$ cat src/rtl/plusarg_cfg_pkg.sv
// Shared types and ASCII constants for the run-time plusarg-style config parser.
package plusarg_cfg_pkg;

    typedef enum logic [2:0] {
        ST_IDLE,
        ST_KEY,
        ST_IDX,
        ST_EQ,
        ST_RADIX,
        ST_DIGITS,
        ST_COMMIT,
        ST_SKIP
    } state_t;

    typedef enum logic [1:0] {
        RADIX_BIN,
        RADIX_DEC,
        RADIX_HEX
    } radix_t;

    localparam logic [7:0] CH_PLUS = 8'h2B;
    localparam logic [7:0] CH_T    = 8'h54;
    localparam logic [7:0] CH_EQ   = 8'h3D;
    localparam logic [7:0] CH_B    = 8'h62;
    localparam logic [7:0] CH_D    = 8'h64;
    localparam logic [7:0] CH_H    = 8'h68;
    localparam logic [7:0] CH_US   = 8'h5F;
    localparam logic [7:0] CH_SP   = 8'h20;
    localparam logic [7:0] CH_LF   = 8'h0A;
    localparam logic [7:0] CH_CR   = 8'h0D;
    localparam logic [7:0] CH_NUL  = 8'h00;

    // Token separators: space, LF, CR and NUL.
    function automatic logic is_delim(input logic [7:0] c);
        return (c == CH_SP) || (c == CH_LF) || (c == CH_CR) || (c == CH_NUL);
    endfunction

    // Returns {valid, value} for 0-9, a-f, A-F; valid = 0 for anything else.
    function automatic logic [4:0] hex_decode(input logic [7:0] c);
        logic [4:0] r;
        r = 5'b0;
        if (c >= 8'h30 && c <= 8'h39) begin
            r = {1'b1, c[3:0]};
        end else if ((c >= 8'h61 && c <= 8'h66) || (c >= 8'h41 && c <= 8'h46)) begin
            r = {1'b1, c[3:0] + 4'd9};
        end
        return r;
    endfunction

endpackage

$ cat src/rtl/plusarg_cfg_parser_digit_acc.sv
// Combinational digit decode and accumulator step for one ASCII byte.
module plusarg_digit_acc
    import plusarg_cfg_pkg::*;
#(
    parameter int W = 16
) (
    input  radix_t         radix,
    input  logic [7:0]     in_byte,
    input  logic [W-1:0]   acc,
    output logic           is_digit,
    output logic [W-1:0]   acc_next,
    output logic           ovf
);

    logic [4:0]   hex;
    logic [3:0]   dval;
    logic [W+3:0] acc_wide;
    logic [W+3:0] dval_wide;
    logic [W+3:0] wide;

    // Legality depends on radix; the W+4 bit intermediate exposes any carry past W.
    always_comb begin
        hex       = hex_decode(in_byte);
        dval      = hex[3:0];
        acc_wide  = {4'b0, acc};
        dval_wide = {{W{1'b0}}, dval};
        is_digit  = 1'b0;
        wide      = acc_wide;
        case (radix)
            RADIX_BIN: begin
                is_digit = hex[4] && (dval <= 4'd1);
                wide     = (acc_wide << 1) + dval_wide;
            end
            RADIX_DEC: begin
                is_digit = hex[4] && (dval <= 4'd9);
                wide     = (acc_wide << 3) + (acc_wide << 1) + dval_wide;
            end
            default: begin
                is_digit = hex[4];
                wide     = (acc_wide << 4) + dval_wide;
            end
        endcase
        if (!is_digit) begin
            wide = acc_wide;
        end
        acc_next = wide[W-1:0];
        ovf      = |wide[W+3:W];
    end

endmodule

$ cat src/rtl/plusarg_cfg_parser.sv
// Parses "+T<k>=<r><digits>" tokens from a byte stream into per-channel config registers.
module plusarg_cfg_parser
    import plusarg_cfg_pkg::*;
#(
    parameter int NCH        = 4,
    parameter int W          = 16,
    parameter int FIRST_WINS = 1
) (
    input  logic               clk,
    input  logic               reset_l,
    input  logic               in_valid,
    input  logic [7:0]         in_data,
    output logic               in_ready,
    output logic [NCH*W-1:0]   cfg_value,
    output logic [NCH-1:0]     cfg_found,
    output logic [NCH-1:0]     cfg_ovf,
    output logic [7:0]         err_cnt,
    output logic               busy
);

    state_t             state_q, state_d;
    radix_t             radix_q, radix_d;
    logic [3:0]         idx_q;
    logic [W-1:0]       acc_q;
    logic               has_dig_q;
    logic               ovf_acc_q;
    logic [NCH*W-1:0]   value_q;
    logic [NCH-1:0]     found_q;
    logic [NCH-1:0]     ovf_q;
    logic [7:0]         err_q;

    logic               accept;
    logic               byte_delim;
    logic [4:0]         idx_hex;
    logic               idx_ok;
    logic               dig_is_digit;
    logic [W-1:0]       dig_acc_next;
    logic               dig_ovf;
    logic               err_inc;
    logic               latch_idx;
    logic               latch_radix;
    logic               acc_step;

    assign in_ready   = (state_q != ST_COMMIT);
    assign busy       = (state_q != ST_IDLE);
    assign accept     = in_valid && in_ready;
    assign byte_delim = is_delim(in_data);
    assign idx_hex    = hex_decode(in_data);
    assign idx_ok     = idx_hex[4] && ({28'd0, idx_hex[3:0]} < 32'(NCH));

    assign cfg_value = value_q;
    assign cfg_found = found_q;
    assign cfg_ovf   = ovf_q;
    assign err_cnt   = err_q;

    plusarg_digit_acc #(.W(W)) u_digit_acc (
        .radix    (radix_q),
        .in_byte  (in_data),
        .acc      (acc_q),
        .is_digit (dig_is_digit),
        .acc_next (dig_acc_next),
        .ovf      (dig_ovf)
    );

    // Next-state and per-byte control strobes; every state advances only on an accepted byte except COMMIT.
    always_comb begin
        state_d     = state_q;
        radix_d     = radix_q;
        err_inc     = 1'b0;
        latch_idx   = 1'b0;
        latch_radix = 1'b0;
        acc_step    = 1'b0;
        case (state_q)
            ST_IDLE: if (accept) begin
                if (in_data == CH_PLUS) state_d = ST_KEY;
                else if (!byte_delim)   state_d = ST_SKIP;
            end
            ST_KEY: if (accept) begin
                if (in_data == CH_T) state_d = ST_IDX;
                else begin state_d = ST_SKIP; err_inc = 1'b1; end
            end
            ST_IDX: if (accept) begin
                if (idx_ok) begin state_d = ST_EQ; latch_idx = 1'b1; end
                else begin state_d = ST_SKIP; err_inc = 1'b1; end
            end
            ST_EQ: if (accept) begin
                if (in_data == CH_EQ) state_d = ST_RADIX;
                else begin state_d = ST_SKIP; err_inc = 1'b1; end
            end
            ST_RADIX: if (accept) begin
                state_d     = ST_DIGITS;
                latch_radix = 1'b1;
                if (in_data == CH_B)      radix_d = RADIX_BIN;
                else if (in_data == CH_D) radix_d = RADIX_DEC;
                else if (in_data == CH_H) radix_d = RADIX_HEX;
                else begin
                    state_d     = ST_SKIP;
                    latch_radix = 1'b0;
                    err_inc     = 1'b1;
                end
            end
            ST_DIGITS: if (accept) begin
                if (in_data == CH_US) begin
                    state_d = ST_DIGITS;
                end else if (byte_delim) begin
                    if (has_dig_q) state_d = ST_COMMIT;
                    else begin state_d = ST_IDLE; err_inc = 1'b1; end
                end else if (dig_is_digit) begin
                    acc_step = 1'b1;
                end else begin
                    state_d = ST_SKIP;
                    err_inc = 1'b1;
                end
            end
            ST_COMMIT: state_d = ST_IDLE;
            ST_SKIP: if (accept && byte_delim) state_d = ST_IDLE;
            default: state_d = ST_IDLE;
        endcase
    end

    // Parser state, latched channel/radix and the digit accumulator.
    always_ff @(posedge clk or posedge reset_l) begin
        if (reset_l) begin
            state_q   <= ST_IDLE;
            radix_q   <= RADIX_BIN;
            idx_q     <= 4'd0;
            acc_q     <= '0;
            has_dig_q <= 1'b0;
            ovf_acc_q <= 1'b0;
        end else begin
            state_q <= state_d;
            radix_q <= radix_d;
            if (latch_idx) idx_q <= idx_hex[3:0];
            if (latch_radix) begin
                acc_q     <= '0;
                has_dig_q <= 1'b0;
                ovf_acc_q <= 1'b0;
            end else if (acc_step) begin
                acc_q     <= dig_acc_next;
                has_dig_q <= 1'b1;
                ovf_acc_q <= ovf_acc_q | dig_ovf;
            end
        end
    end

    // Commit the finished value into its channel; with FIRST_WINS an already-found channel is left untouched.
    always_ff @(posedge clk or posedge reset_l) begin
        if (reset_l) begin
            value_q <= '0;
            found_q <= '0;
            ovf_q   <= '0;
        end else if (state_q == ST_COMMIT) begin
            for (int k = 0; k < NCH; k++) begin
                if (idx_q == 4'(k) && !((FIRST_WINS != 0) && found_q[k])) begin
                    value_q[k*W +: W] <= acc_q;
                    found_q[k]        <= 1'b1;
                    ovf_q[k]          <= ovf_q[k] | ovf_acc_q;
                end
            end
        end
    end

    // Malformed-token counter, saturating at 255.
    always_ff @(posedge clk or posedge reset_l) begin
        if (reset_l) begin
            err_q <= 8'd0;
        end else if (err_inc && (err_q != 8'hFF)) begin
            err_q <= err_q + 8'd1;
        end
    end

endmodule

$ cat config.mk
export PLATFORM = ihp-sg13g2
export DESIGN_NAME = plusarg_cfg_parser
export DESIGN_NICKNAME = d
export VERILOG_FILES = /design/src/rtl/plusarg_cfg_pkg.sv /design/src/rtl/plusarg_cfg_parser_digit_acc.sv /design/src/rtl/plusarg_cfg_parser.sv
export SDC_FILE = /design/constraint.sdc
export NUM_CORES = 1
export LEC_CHECK = 0
export ABC_CLOCK_PERIOD_IN_PS = 6300
export BUFFER_PORTS_ARGS = -buffer_cell sg13g2_buf_4
export CAP_MARGIN = 20
export CORE_UTILIZATION = 45
export CTS_CLUSTER_SIZE = 6
export DETAILED_ROUTE_END_ITERATION = 8
export PLACE_DENSITY_LB_ADDON = 0.3
export SLEW_MARGIN = 20
export SYNTH_ARGS = -nofsm -noshare
export SYNTH_HDL_FRONTEND = slang
export SYNTH_SLANG_ARGS = --single-unit
$ cat constraint.sdc
create_clock -name clk -period 6.3 [get_ports clk]
set_input_delay 1.26 -clock clk [delete_from_list [all_inputs] [get_ports clk]]
set_output_delay 1.26 -clock clk [all_outputs]
set_load 0.01 [all_outputs]
**After elaboration in Yosys (flattened, before gate mapping)**

Cells that the tools add are included.

- $add $sub $neg: 6
- Eq/ne operators: 32
- Magnitude comparators: 9
- Bitwise operators: 5
- Reductions and logical operators: 37
- Multiplexer cells: 63

Operators with widths:

| cell | number |
|---|---|
| 2-to-1 mux 3 bit | 15 |
| adder 20 x 4 -> 20 bit | 2 |
| == test 8 x 7 -> 1 bit, second input constant | 5 |
| case mux 20 bit (2 select lines) | 1 |
| 2-to-1 mux 1 bit | 32 |
| 2-to-1 mux 16 bit | 2 |
| == test 8 x 6 -> 1 bit, second input constant | 3 |
| case mux 3 bit (8 select lines) | 1 |
| adder 19 x 17 -> 20 bit | 1 |
| 2-to-1 mux 20 bit | 1 |
| adder 17 x 4 -> 18 bit | 1 |
| == test 8 x 4 -> 1 bit, second input constant | 2 |
| greater-or-equal comparator 8 x 7 -> 1 bit, second input constant | 2 |
| less-or-equal comparator 8 x 7 -> 1 bit, second input constant | 2 |
| 2-to-1 mux 2 bit | 7 |
| inequality test 2 bit, second input constant | 7 |
| logical AND 1 bit | 13 |
| == test 3 bit, second input constant | 4 |
| 2-to-1 mux 5 bit | 2 |
| AND reduction 2 bit | 5 |
| AND reduction 9 bit | 1 |
| adder 8 x 1 -> 8 bit, second input constant | 1 |
| == test 4 x 2 -> 1 bit, second input constant | 2 |
| greater-or-equal comparator 8 x 6 -> 1 bit, second input constant | 1 |
| other kinds (25) | 39 |

- Output and inout port bits: 82
- Register bits: 107
- Bits of input ports: 11
- Logic and storage cells: 171

**Longest topological paths before layout**

Gate-level depths: netlist of run 1.

- Word-level depth: 15
- Gate-level depth with buffers: 15
- Depth with buffers taken out: 11

**Cells and area by module**

From an unflattened synthesis of run 1, not the netlist that was laid out.

- Cell total of the unflattened synthesis: 912
- Area total of the unflattened synthesis: 13970.2 um^2

By module, submodules not included:

| module | times used | sequential area each (um^2) | cells each | area an instance (um^2) |
|---|---|---|---|---|
| plusarg_cfg_parser | 1 | 5241.8 | 383 | 8674.6 |
| plusarg_digit_acc | 1 | 0.0 | 529 | 5295.6 |

**Worst setup path after synthesis of run 1**

OpenSTA, ideal clock, no wires.

- Kind: input-to-reg
- Start: in in_data[6]
- End: reg acc_q[15]
- Data required time: 6183 ps
- Setup time: 117 ps
- Buffers on the path: 3
- Cell stages on the path: 14
- Arrival time: 2848 ps
- Setup slack: 3335 ps
- Cells stage by stage: nor2b_2 > buf_8 > nand3_1 > a221oi_1 > buf_4 > xnor2_1 > nand4_1 > buf_4 > a21o_2 > a21oi_2 > a21oi_2 > xnor2_1 > a221oi_1 > a21o_1

- Word-level cells in the longest chain between the ends: 15

RTL lines:

| item | RTL line | RTL |
|---|---|---|
| from (decl) | plusarg_cfg_parser.sv:12 | `input logic [7:0] in_data,` |
| greater-or-equal comparator 8 x 7 -> 1 bit / less-or-equal comparator 8 x 7 -> 1 bit (equally long branches) | plusarg_cfg_pkg.sv:44 | `end else if ((c >= 8'h61 && c <= 8'h66) \|\| (c >= 8'h41 && c <= 8'h46)) begin` |
| logical AND 1 bit | plusarg_cfg_pkg.sv:44 |  |
| logical OR 1 bit | plusarg_cfg_pkg.sv:44 |  |
| 2-to-1 mux 5 bit | plusarg_cfg_pkg.sv:44 |  |
| 2-to-1 mux 5 bit | plusarg_cfg_pkg.sv:42 | `if (c >= 8'h30 && c <= 8'h39) begin` |
| less-or-equal comparator 4 bit / less-or-equal comparator 4 x 1 -> 1 bit (equally long branches) | plusarg_cfg_parser_digit_acc.sv:35, plusarg_cfg_parser_digit_acc.sv:31 |  |
| logical AND 1 bit (on tied branches) | plusarg_cfg_parser_digit_acc.sv:35, plusarg_cfg_parser_digit_acc.sv:31 |  |
| case mux 1 bit (2 select lines) | plusarg_cfg_parser_digit_acc.sv:29 | `case (radix)` |
| 2-to-1 mux 1 bit | plusarg_cfg_parser.sv:108 | `end else if (dig_is_digit) begin` |
| 2-to-1 mux 1 bit | plusarg_cfg_parser.sv:105 | `end else if (byte_delim) begin` |
| 2-to-1 mux 1 bit | plusarg_cfg_parser.sv:103 | `if (in_data == CH_US) begin` |
| 2-to-1 mux 1 bit | plusarg_cfg_parser.sv:102 | `ST_DIGITS: if (accept) begin` |
| 2-to-1 mux 1 bit | plusarg_cfg_parser.sv:73 | `case (state_q)` |
| nonzero test 2 bit (no source line) | -- |  |
| AND reduction 2 bit (no source line) | -- |  |
| to (signal assigned) | plusarg_cfg_parser.sv:139 | `acc_q <= dig_acc_next;` |
| to (decl) | plusarg_cfg_parser.sv:24 | `logic [W-1:0] acc_q;` |

Several ways; a longest one is shown, not always the timed one. The select of a mux whose other input is x is not followed.
A chain may end at the register's enable or synchronous reset.

**Worst setup path after layout of run 1**

Same ends and word-level chain as after synthesis.

==> results_tabular.tex, run 1 <==
\begin{tabular}{lr}
\hline
Metric & Value \\
\hline
\multicolumn{2}{l}{\textbf{Clock network}} \\
\quad Post-CTS Hold Buffers & 0 \\
\quad Clock tree from TritonCTS & built \\
\quad Post-CTS repair timing setup buffer count & 0 \\
\quad Count of H-tree levels built during CTS & 4 \\
\quad TritonCTS sink count & between 100 and 150 \\
\quad Maximum buffer depth of the clock tree & 2 \\
\quad Clock input transition at the sequential cells of the worst setup and hold paths & approximately 0.03 ns \\
\quad Clock latency at the later pin of the worst-skew pair & between 0.3 and 0.4 ns \\
\quad TritonCTS Buffers & 17 \\
\quad Root cell of the clock tree & buf\_8 \\
\quad CTS-repair resized insts & 0 \\
\multicolumn{2}{l}{\textbf{Routing}} \\
\quad ANT nets after route & 0 \\
\quad Highest metal layer with signal wires & Metal5 \\
\quad Detailed-route vias per instance & roughly 6.7 \\
\quad First-pass DRT Iterations & 5 \\
\quad Wire length on Metal2 & between 10000 and 15000 um \\
\quad Wire length on Metal4 & 832 um \\
\quad Average wire per cell in the routed design & $\sim$27 um \\
\quad Metal3 layer wire length in the routed design & 11900 um \\
\quad Vias & slightly below 7000 \\
\quad 1st-iter DRT viols & $\sim$430 \\
\quad Total wire length after detailed routing & about 28000 um \\
\quad Remaining routing DRC violations & 0 \\
\multicolumn{2}{l}{\textbf{STA}} \\
\quad Pin slew with the least headroom to its limit & around 0.62 ns \\
\quad Final min period & about 3.4 ns \\
\quad Number of setup violations in the final report & 0 \\
\quad Final number of hold-violating endpoints & 0 \\
\quad Share of the clock period used by the worst path after layout & 0.535 \\
\quad Max-slew headroom at the worst pin & 0.752 \\
\quad Setup slack after layout & 2.93 ns \\
\quad Pins over their fanout limit & 1 \\
\quad Setup repair after global routing missed its margin & false \\
\quad Post-Route Skew & around 0.012 ns \\
\quad Number of pins with negative max-slew slack in the final report & 0 \\
\quad F\_max & roughly 300 MHz \\
\quad Setup Total Neg Slack & 0 ns \\
\multicolumn{2}{l}{\textbf{Logic synthesis}} \\
\quad Post-synth top area cell & dfrbpq\_1 \\
\quad Share of the synthesized area in the top cell type & 0.396 \\
\quad Count of yosys warnings during synthesis & 1 \\
\quad Count leader, synth & dfrbpq\_1 \\
\quad Prevailing post-synth register cell & dfrbpq\_1 \\
\quad Post-synthesis sequential area ratio & 0.396 \\
\quad Average cell area after synthesis & around 15 um2 \\
\quad Top cell types by occurrence after synthesis & 107 x dfrbpq\_1, 82 x nand2\_1, 75 x mux2\_1, 65 x buf\_1, 64 x o21ai\_1 \\
\quad Count of state elements after synthesis & between 100 and 150 \\
\quad Area of the mapped netlist & $\sim$13000 um2 \\
\quad Post-synth cell types & 37 \\
\quad Total nets after synthesis & around 900 \\
\quad Number of instances in the synthesized netlist & 886 \\
\quad Ranking of synthesized cells by area & dfrbpq\_1 40\%, mux2\_1 10\%, nand2\_1 4.5\% \\
\multicolumn{2}{l}{\textbf{Die}} \\
\quad Count of boundary I/O pins & 93 \\
\quad Initial core utilization & 0.465 \\
\quad Tapcells & 0 \\
\quad Die Y-Extent & around 210 um \\
\quad Die X-Extent & 206 um \\
\quad Number of rows created at floorplan & 44 \\
\quad Core region area & roughly 28000 um2 \\
\quad Die area & about 43000 um2 \\
\multicolumn{2}{l}{\textbf{Pwr}} \\
\quad Power density over the cells & approximately 130 nW/um2 \\
\quad Max rail drop VDD & approximately 3300 uV \\
\quad Static power due to leakage & between 900 and 1000 nW \\
\multicolumn{2}{l}{\textbf{Layout}} \\
\quad Syn-to-layout area delta & 15.7\% \\
\quad Diode count & 0 \\
\quad Count of nets after finishing & roughly 1000 \\
\quad Share of final-layout standard cells stronger than drive strength 1 & 0.119 \\
\quad \# fillers & 1614 \\
\quad Design area & 15300 um2 \\
\quad Area used by sequential logic in the layout & $\sim$5200 um2 \\
\quad Final cell utilization of the core & 0.539 \\
\quad Area occupied by multi-input gates & 7050 um2 \\
\multicolumn{2}{l}{\textbf{Placed design}} \\
\quad Post-detailed-placement half-perimeter wirelength & 21700 um \\
\quad Number of I/O port buffers & just over 90 \\
\quad Pre-CTS setup slack & 2.67 ns \\
\quad Total cell area at the placement stage & 14500 um2 \\
\quad Routability congestion estimate from global placement & 0.493 \\
\multicolumn{2}{l}{\textbf{Global routing}} \\
\quad Final global-route overflow total & 0 \\
\quad Wire length of the first global-routing pass & between 40000 and 50000 um \\
\quad Initial antenna violation count & 0 \\
\quad Total routing usage reported by global routing & 0.0866 \\
\quad Via count of the first global-routing pass & 6810 \\
\quad Maximum number of pins on one net before global-route repair & 17 \\
\multicolumn{2}{l}{\textbf{Critical path}} \\
\quad Largest fanout on the critical path & 8 \\
\quad Worst setup EP type & flop \\
\quad CP required & $\sim$6.5 ns \\
\quad Startpoint type of the worst setup path & input pin \\
\quad Data arrival time at the worst-slack endpoint & between 3 and 4 ns \\
\quad Category of the most critical setup path & input pin to flop \\
\multicolumn{2}{l}{\textbf{Worst hold path}} \\
\quad Tightest Hold Check Type & flop to flop \\
\multicolumn{2}{l}{\textbf{Status}} \\
\quad Violated checks & max-fanout violations \\
\quad Outcome & complete, but fails checks \\
\multicolumn{2}{l}{\textbf{Job}} \\
\quad Number of max-capacitance violations reported & 0 \\
\hline
\end{tabular}
per-layer routing:
layer	vias to the layer above	global-route usage
Metal3	144	0.135
Metal2	3174	0.218
Metal1	3404	-
Metal5	-	0
Metal4	4	0.00146
area by class of cell:
class | instances | share of cell area
Multi-Input combinational cell | 654 | 0.460
Sequential cell | 107 | 0.342
Timing Repair Buffer | 187 | 0.132
Clock buffer | 17 | 0.0490
Inverter | 40 | 0.0142
Clock inverter | 5 | 0.00178
path summary, 6_finish.rpt:
| kind | from | end | slack (ns) | depth (start not counted) |
|---|---|---|---|---|
| hold / removal | idx_q[2] | idx_q[2] | 0.27 | 1 |
| hold reg to reg | idx_q[2] | idx_q[2] | 0.27 | 1 |
| max in group asynchronous | reset_l | acc_q[14] | 3.86 | 7 |
| setup / recovery | in_data[6] | acc_q[15] | 2.93 | 15 |
| setup reg to reg | acc_q[3] | acc_q[15] | 4.15 | 13 |
| min in group asynchronous | reset_l | err_cnt[2] | 1.28 | 2 |
sequential cells by signal, summed over array words and instances (netlist names):
name and cells:
cfg_value 64, acc_q 16, ovf_acc_q 1, cfg_found 4, err_cnt 8, has_dig_q 1
radix_q 2, cfg_ovf 4, idx_q 4, state_q 3
metrics by stage:
stage,hold slack (ns),power (mW),std cells
floorplan,0.255,1.25,886
global placement,0.266,1.34,988
detailed placement,0.265,1.34,988
CTS,0.275,1.92,1010
global route,0.287,1.99,1010
finish,0.273,1.92,1010
worst max-delay path, stage by stage:
cell,delay [ns]
buf_4,0.07
nor2b_2,0.12
buf_1,0.16
nand3_1,0.14
a221oi_1,0.26
buf_1,0.22
xnor2_1,0.12
nand4_1,0.21
buf_1,0.17
a21o_2,0.19
a21oi_2,0.12
a21oi_2,0.10
xnor2_1,0.11
a221oi_1,0.16
a21o_1,0.13
cell usage in the layout, fill, tap and decap left out, drive strengths merged, types with 14 or more instances in the layout:
cell type  synthesis  routed
nand4             17      17
and2              16      16
a21o              27      27
or2               19      19
o21ai             64      64
nand2             83      83
a21oi             62      62
a221oi            14      14
xnor2             40      40
nand3             42      42
inv               40      45
nor3              43      43
nand2b            16      16
nor2              55      55
buf               85     204
mux2              75      75
dfrbpq           107     107
a22oi             25      25
cells by family (layout without fill, tap and decap cells):
family                 Yosys count  count (layout)  synth area share
AO/OA/AOI/OAI                  192             192             0.150
XOR/XNOR                        50              50            0.0549
buffers and inverters          125             249            0.0709
flip-flops                     107             107             0.396
multiplexers                    75              75             0.103
AND/OR/NAND/NOR                337             337             0.225
where the power goes:
group / internal, mW / switching (mW) / total, mW
logic: 0.135 / 0.184 / 0.319
registers: 0.987 / 0.0324 / 1.02
clock network: 0.383 / 0.195 / 0.579
total: 1.50 / 0.412 / 1.92
Power figures use the tool's default switching activity.
==> run 2, diff against run 1 <==
--- a/config.mk
+++ b/config.mk
@@ -5,7 +5,7 @@
 export SDC_FILE = /design/constraint.sdc
 export NUM_CORES = 1
 export LEC_CHECK = 0
-export ABC_CLOCK_PERIOD_IN_PS = 6300
+export ABC_CLOCK_PERIOD_IN_PS = 3200
 export BUFFER_PORTS_ARGS = -buffer_cell sg13g2_buf_4
 export CAP_MARGIN = 20
 export CORE_UTILIZATION = 45
==> constraint.sdc (replaced) <==
create_clock -name clk -period 3.2 [get_ports clk]
set_input_delay 0.64 -clock clk [delete_from_list [all_inputs] [get_ports clk]]
set_output_delay 0.64 -clock clk [all_outputs]
set_load 0.01 [all_outputs]
==> run 2 against run 1 <==
  * The flow still finishes with violations (max-fanout violations)
  * Global-route usage hardly changed
  * Core utilization is 0.14 points higher
  * Critical path depth down 2
  * Count of clock-buffer cells in the layout stayed put
  * Largest cell class unchanged
  * Highest routed layer unchanged
==> results_tabular.tex, run 2 (synthesis gave the netlist of run 1 again) <==
\begin{tabular}{lr}
\hline
Metric & Value \\
\hline
\multicolumn{2}{l}{\textbf{Placed design}} \\
\quad Number of I/O port buffers & between 90 and 100 \\
\quad Routability congestion estimate from global placement & slightly below 0.5 \\
\quad Cell count after placement & about 1000 \\
\quad Post-detailed-placement half-perimeter wirelength & between 20000 and 25000 um \\
\multicolumn{2}{l}{\textbf{Layout}} \\
\quad Count of nets after finishing & $\sim$1000 \\
\quad Highest-count cells in the layout ignoring fill and taps & 107 x dfrbpq\_1, 98 x buf\_1, 92 x buf\_4, 82 x nand2\_1, 75 x mux2\_1 \\
\quad Share of final-layout standard cells stronger than drive strength 1 & 0.120 \\
\quad Final cell utilization of the core & 0.540 \\
\quad Diode count & 0 \\
\quad Syn-to-layout area delta & 16.0\% \\
\quad \# fillers & roughly 1600 \\
\quad Flip-flop count of the largest register after layout & between 60 and 70 \\
\quad Post-layout instance count excluding filler cells & just over 1000 \\
\quad Leading cell type in the layout, fill and taps excluded & dfrbpq\_1 \\
\multicolumn{2}{l}{\textbf{Clock network}} \\
\quad Clock input transition at the sequential cells of the worst setup and hold paths & $\sim$0.030 ns \\
\quad Maximum buffer depth of the clock tree & 2 \\
\quad Root cell of the clock tree & buf\_8 \\
\quad CTS-repair resized insts & 0 \\
\quad Clock tree from TritonCTS & built \\
\quad Clock latency at the later pin of the worst-skew pair & approximately 0.31 ns \\
\quad Post-CTS Hold Buffers & 0 \\
\quad Count of H-tree levels built during CTS & 4 \\
\quad Post-CTS repair timing setup buffer count & 0 \\
\quad TritonCTS sink count & around 110 \\
\quad TritonCTS Buffers & 17 \\
\multicolumn{2}{l}{\textbf{Status}} \\
\quad Violated checks & max-fanout violations \\
\quad Outcome & complete, but fails checks \\
\multicolumn{2}{l}{\textbf{Pwr}} \\
\quad Power density over the cells & 246 nW/um2 \\
\quad Total design power & around 3.8 mW \\
\quad Max rail drop VDD & about 6800 uV \\
\quad Static power due to leakage & roughly 910 nW \\
\multicolumn{2}{l}{\textbf{STA}} \\
\quad Pin slew with the least headroom to its limit & about 0.68 ns \\
\quad Number of pins with negative max-slew slack in the final report & 0 \\
\quad Max-slew headroom at the worst pin & 0.730 \\
\quad Share of the clock period used by the worst path after layout & 0.807 \\
\quad Final number of hold-violating endpoints & 0 \\
\quad Final min period & 2.58 ns \\
\quad Setup Total Neg Slack & 0 ns \\
\quad Setup repair after global routing missed its margin & false \\
\quad Pins over their fanout limit & 1 \\
\quad F\_max & 387 MHz \\
\quad Number of setup violations in the final report & 0 \\
\quad Post-Route Skew & 0.0173 ns \\
\multicolumn{2}{l}{\textbf{Critical path}} \\
\quad Startpoint type of the worst setup path & input pin \\
\quad Worst reg2reg setup slack & around 1 ns \\
\quad Register-to-Register Path Depth & 14 \\
\quad Peak per-stage delay on the critical path & between 0.2 and 0.3 ns \\
\quad CP required & about 3.4 ns \\
\quad FF-to-FF Start & acc\_q[3] \\
\quad Worst reg2reg endpoint & acc\_q[15] \\
\quad Worst setup EP type & flop \\
\quad Critical path cell sequence & buf\_4 > nor2b\_2 > nand3\_1 > a221oi\_1 > buf\_1 > xnor2\_1 > a22oi\_1 > a21o\_1 > a21oi\_2 > a221oi\_1 > o21ai\_1 > a221oi\_1 > a221oi\_1 \\
\quad Largest fanout on the critical path & 8 \\
\quad Slowest library cell on the worst path & a22oi\_1 \\
\quad Category of the most critical setup path & input pin to flop \\
\quad Most Frequent Cell on Critical Path & a221oi\_1 \\
\quad Data arrival time at the worst-slack endpoint & 2.76 ns \\
\multicolumn{2}{l}{\textbf{Worst hold path}} \\
\quad Startpoint of the tightest hold check path & idx\_q[3] \\
\quad Tightest Hold Check Type & flop to flop \\
\quad Count of cells along the worst hold path & 1 \\
\quad Worst Hold Path EP & idx\_q[3] \\
\multicolumn{2}{l}{\textbf{Routing}} \\
\quad Vias & between 6000 and 7000 \\
\quad Detailed-route vias per instance & between 6 and 7 \\
\quad First-pass DRT Iterations & 4 \\
\quad Total wire length after detailed routing & between 20000 and 30000 um \\
\quad Remaining routing DRC violations & 0 \\
\quad Average wire per cell in the routed design & approximately 27 um \\
\quad ANT nets after route & 0 \\
\quad 1st-iter DRT viols & slightly below 300 \\
\multicolumn{2}{l}{\textbf{Global routing}} \\
\quad Initial antenna violation count & 0 \\
\quad Via count of the first global-routing pass & 6711 \\
\quad Final global-route overflow total & 0 \\
\quad Maximum number of pins on one net before global-route repair & 17 \\
\quad Wire length of the first global-routing pass & $\sim$44000 um \\
\quad Total routing usage reported by global routing & 0.0868 \\
\multicolumn{2}{l}{\textbf{Die}} \\
\quad Die Y-Extent & between 200 and 250 um \\
\quad Die X-Extent & around 210 um \\
\quad Tapcells & 0 \\
\quad Initial core utilization & 0.465 \\
\quad Number of rows created at floorplan & 44 \\
\quad Count of boundary I/O pins & 93 \\
\quad Die area & around 43000 um2 \\
\quad Core region area & 28400 um2 \\
\multicolumn{2}{l}{\textbf{Job}} \\
\quad Number of max-capacitance violations reported & 0 \\
\hline
\end{tabular}
## run 2: changes by cell type in the layout (fill, tap and decap cells not counted)
cell	previous run	this run
buf_1	95	98
buf_2	0	2
## run 2: worst max-delay path by stage
stage / depth (start not counted) / from / to
after floorplan: 1 / reset_l / acc_q[0]
after global placement: 13 / in_data[6] / ovf_acc_q
after detailed placement: 13 / in_data[6] / ovf_acc_q
after CTS: 13 / in_data[6] / ovf_acc_q
after global routing: 13 / in_data[6] / ovf_acc_q
final: 13 / in_data[6] / ovf_acc_q
## run 2: worst max-delay path: cells and delay by family
| kind | cells | cell delay [ns] |
|---|---|---|
| simple gates | 2 | 0.34 |
| xor+xnor | 1 | 0.12 |
| compound gates | 8 | 1.36 |
| buf+inv | 2 | 0.30 |
## run 2: cell type report
| cell class | instances | area, um2 | share of cell area |
|---|---|---|---|
| Multi-Input combinational cell | 654 | 7050 | 0.459 |
| Clock inverter | 5 | 27.2 | 0.00177 |
| Timing Repair Buffer | 192 | 2060 | 0.135 |
| Inverter | 40 | 218 | 0.0142 |
| Sequential cell | 107 | 5240 | 0.342 |
| Clock buffer | 17 | 749 | 0.0488 |
## run 2: metal layers
| layer | global-route usage | routed length [um] | vias up |
|---|---|---|---|
| Metal1 | - | - | 3405 |
| Metal3 | 0.132 | 11800 | 169 |
| Metal4 | 0.000209 | 974 | 4 |
| Metal5 | 0 | 32 | - |
| Metal2 | 0.225 | 14900 | 3156 |
## run 2: report_power, final
| group | internal, mW | switching, mW |
|---|---|---|
| clock network | 0.753 | 0.385 |
| registers | 1.94 | 0.0618 |
| logic | 0.267 | 0.358 |
## run 2: metrics by stage
step	area, um2	setup WS (ns)	hold WS [ns]
3_3_place_gp	14600	0.442	0.265
6_report	15300	0.618	0.271
2_1_floorplan	13200	0.514	0.255
4_1_cts	15300	0.715	0.275
3_5_place_dp	14600	0.396	0.266
5_1_grt	15300	0.526	0.289
==> run 3, diff against run 2 <==
--- a/config.mk
+++ b/config.mk
@@ -5,7 +5,7 @@
 export SDC_FILE = /design/constraint.sdc
 export NUM_CORES = 1
 export LEC_CHECK = 0
-export ABC_CLOCK_PERIOD_IN_PS = 3200
+export ABC_CLOCK_PERIOD_IN_PS = 2400
 export BUFFER_PORTS_ARGS = -buffer_cell sg13g2_buf_4
 export CAP_MARGIN = 20
 export CORE_UTILIZATION = 45
==> constraint.sdc (replaced) <==
create_clock -name clk -period 2.4 [get_ports clk]
set_input_delay 0.48 -clock clk [delete_from_list [all_inputs] [get_ports clk]]
set_output_delay 0.48 -clock clk [all_outputs]
set_load 0.01 [all_outputs]
==> run 3 against run 2 <==
  * The run still ends with max-fanout violations unresolved
  * Flip-flop and latch count did not move
  * Global-route usage up 0.17 points
  * Clock power grew 33%
  * Register-to-register slack got worse by 0.62 ns
  * Total power rose by 34%
  * Critical path depth grew 1
==> results_tabular.tex, run 3 (synthesis gave the netlist of run 1 again) <==
\begin{tabular}{lr}
\hline
Metric & Value \\
\hline
\multicolumn{2}{l}{\textbf{Die}} \\
\quad Die area & between 40000 and 50000 um2 \\
\quad Tapcells & 0 \\
\quad Die Y-Extent & between 200 and 250 um \\
\quad Core region area & between 20000 and 30000 um2 \\
\quad Die X-Extent & between 200 and 250 um \\
\quad Initial core utilization & 0.465 \\
\quad Number of rows created at floorplan & 44 \\
\quad Count of boundary I/O pins & 93 \\
\multicolumn{2}{l}{\textbf{Pwr}} \\
\quad Total design power & just over 5 mW \\
\quad Max rail drop VDD & around 4200 uV \\
\quad Share of power burned in the clock network & 0.302 \\
\quad Fraction of power spent switching nets & 0.214 \\
\quad Internal power consumption & a little under 4 mW \\
\quad Part of the total power dissipated in combinational logic & 0.168 \\
\quad Power density over the cells & 323 nW/um2 \\
\quad Static power due to leakage & around 900 nW \\
\quad Flop pwr share & 0.531 \\
\quad Net switching power figure & around 1.1 mW \\
\multicolumn{2}{l}{\textbf{Global routing}} \\
\quad Via count of the first global-routing pass & $\sim$6700 \\
\quad Wire length of the first global-routing pass & 44300 um \\
\quad Maximum number of pins on one net before global-route repair & 17 \\
\quad Total routing usage reported by global routing & 0.0884 \\
\quad Initial antenna violation count & 0 \\
\quad Final global-route overflow total & 0 \\
\multicolumn{2}{l}{\textbf{STA}} \\
\quad Pins over their fanout limit & 1 \\
\quad Number of pins with negative max-slew slack in the final report & 0 \\
\quad Final min period & 2.17 ns \\
\quad Pin slew with the least headroom to its limit & around 0.42 ns \\
\quad Max-slew headroom at the worst pin & 0.831 \\
\quad F\_max & $\sim$460 MHz \\
\quad Final number of hold-violating endpoints & 0 \\
\quad Share of the clock period used by the worst path after layout & 0.904 \\
\quad Post-route worst hold slack & around 0.27 ns \\
\quad Number of setup violations in the final report & 0 \\
\quad Setup repair after global routing missed its margin & false \\
\quad Post-Route Skew & 0.0162 ns \\
\multicolumn{2}{l}{\textbf{Layout}} \\
\quad Highest-count cells in the layout ignoring fill and taps & 123 x buf\_1, 107 x dfrbpq\_1, 93 x buf\_4, 82 x nand2\_1, 75 x mux2\_1 \\
\quad Diode count & 0 \\
\quad Leading cell type in the layout, fill and taps excluded & buf\_1 \\
\quad Final cell utilization of the core & 0.550 \\
\quad Syn-to-layout area delta & 18.1\% \\
\quad Post-layout instance count excluding filler cells & 1049 \\
\quad Count of nets after finishing & 1057 \\
\quad Flip-flop count of the largest register after layout & 64 \\
\quad Share of final-layout standard cells stronger than drive strength 1 & 0.126 \\
\multicolumn{2}{l}{\textbf{Clock network}} \\
\quad TritonCTS Buffers & 17 \\
\quad Clock tree from TritonCTS & built \\
\quad Maximum buffer depth of the clock tree & 2 \\
\quad Post-CTS repair timing setup buffer count & 0 \\
\quad Clock input transition at the sequential cells of the worst setup and hold paths & $\sim$0.030 ns \\
\quad Root cell of the clock tree & buf\_8 \\
\quad Count of H-tree levels built during CTS & 4 \\
\quad Clock latency at the later pin of the worst-skew pair & 0.31 ns \\
\quad TritonCTS sink count & 107 \\
\quad CTS-repair resized insts & 0 \\
\quad Post-CTS Hold Buffers & 0 \\
\multicolumn{2}{l}{\textbf{Routing}} \\
\quad Wire length on Metal4 & between 1000 and 1500 um \\
\quad Wire length on Metal2 & around 15000 um \\
\quad Total wire length after detailed routing & between 20000 and 30000 um \\
\quad ANT nets after route & 0 \\
\quad Metal3 layer wire length in the routed design & about 12000 um \\
\quad 1st-iter DRT viols & 451 \\
\quad Remaining routing DRC violations & 0 \\
\quad First-pass DRT Iterations & 4 \\
\quad Detailed-route vias per instance & around 6.5 \\
\quad Average wire per cell in the routed design & 27.0 um \\
\quad Vias & between 6000 and 7000 \\
\multicolumn{2}{l}{\textbf{Critical path}} \\
\quad CP required & 2.59 ns \\
\quad Data arrival time at the worst-slack endpoint & roughly 2.4 ns \\
\quad Largest fanout on the critical path & 6 \\
\quad Worst setup EP type & flop \\
\quad Category of the most critical setup path & input pin to flop \\
\quad Startpoint type of the worst setup path & input pin \\
\multicolumn{2}{l}{\textbf{Placed design}} \\
\quad Routability congestion estimate from global placement & between 0.4 and 0.5 \\
\quad Number of I/O port buffers & just over 90 \\
\quad Cell count after placement & 1027 \\
\quad Post-detailed-placement half-perimeter wirelength & about 23000 um \\
\multicolumn{2}{l}{\textbf{Status}} \\
\quad Violated checks & max-fanout violations \\
\quad Outcome & complete, but fails checks \\
\multicolumn{2}{l}{\textbf{Worst hold path}} \\
\quad Tightest Hold Check Type & flop to flop \\
\multicolumn{2}{l}{\textbf{Job}} \\
\quad Number of max-capacitance violations reported & 0 \\
\hline
\end{tabular}
run 3: final cells by class:
type / instances / area [um2]
Fill cell: 1573 / 12800
Clock buffer: 17 / 749
Multi-Input combinational cell: 654 / 7050
Inverter: 40 / 220
Sequential cell: 107 / 5240
Clock inverter: 5 / 27.2
Timing Repair Buffer: 226 / 2330
run 3: metal layers:
layer | up-vias | part of all wire | global-route usage
Metal1 | 3489 | - | -
Metal2 | 3159 | 0.52 | 0.223
Metal3 | 203 | 0.43 | 0.137
Metal4 | 2 | 0.046 | 0.00282
Metal5 | - | 0.00025 | 0
run 3: metrics by stage:
stage | cell area, um2 | TNS [ns] | setup WS [ns]
5_1_grt | 15600 | 0 | 0.0434
3_5_place_dp | 14800 | -0.173 | -0.0575
6_report | 15600 | 0 | 0.231
3_3_place_gp | 14800 | -0.0279 | -0.0186
4_1_cts | 15600 | 0 | 0.257
2_1_floorplan | 13200 | 0 | 0.215
run 3: worst paths after layout:
| check | from | endpoint | slack, ns | cells past startpoint |
|---|---|---|---|---|
| worst max-delay path | in_data[6] | acc_q[6] | 0.23 | 14 |
| worst min-delay path | idx_q[2] | idx_q[2] | 0.27 | 1 |
| worst max register to register | acc_q[4] | acc_q[15] | 0.41 | 11 |
| worst min register to register | idx_q[2] | idx_q[2] | 0.27 | 1 |
| max in group asynchronous | reset_l | cfg_value[56] | 1.30 | 5 |
| min in group asynchronous | reset_l | cfg_value[48] | 0.44 | 2 |
run 3: critical path, stage by stage:
cell and delay [ns]:
buf_4 0.08, nor2b_2 0.16, buf_2 0.12, nand4_1 0.13
and3_1 0.16, o21ai_1 0.14, nand4_1 0.24, buf_1 0.17
nand4_1 0.07, nand4_1 0.11, nor4_1 0.15, mux2_1 0.20
o21ai_1 0.09, nand2_1 0.06
run 3: power by group through the flow:
stage                     Sequential, mW  Clock, mW  Combinational, mW
after floorplan                     2.67          0              0.596
after global placement              2.70          0              0.833
after detailed placement            2.70          0              0.840
after CTS                           2.68       1.54              0.844
after global routing                2.69       1.62              0.941
final                               2.68       1.52              0.845
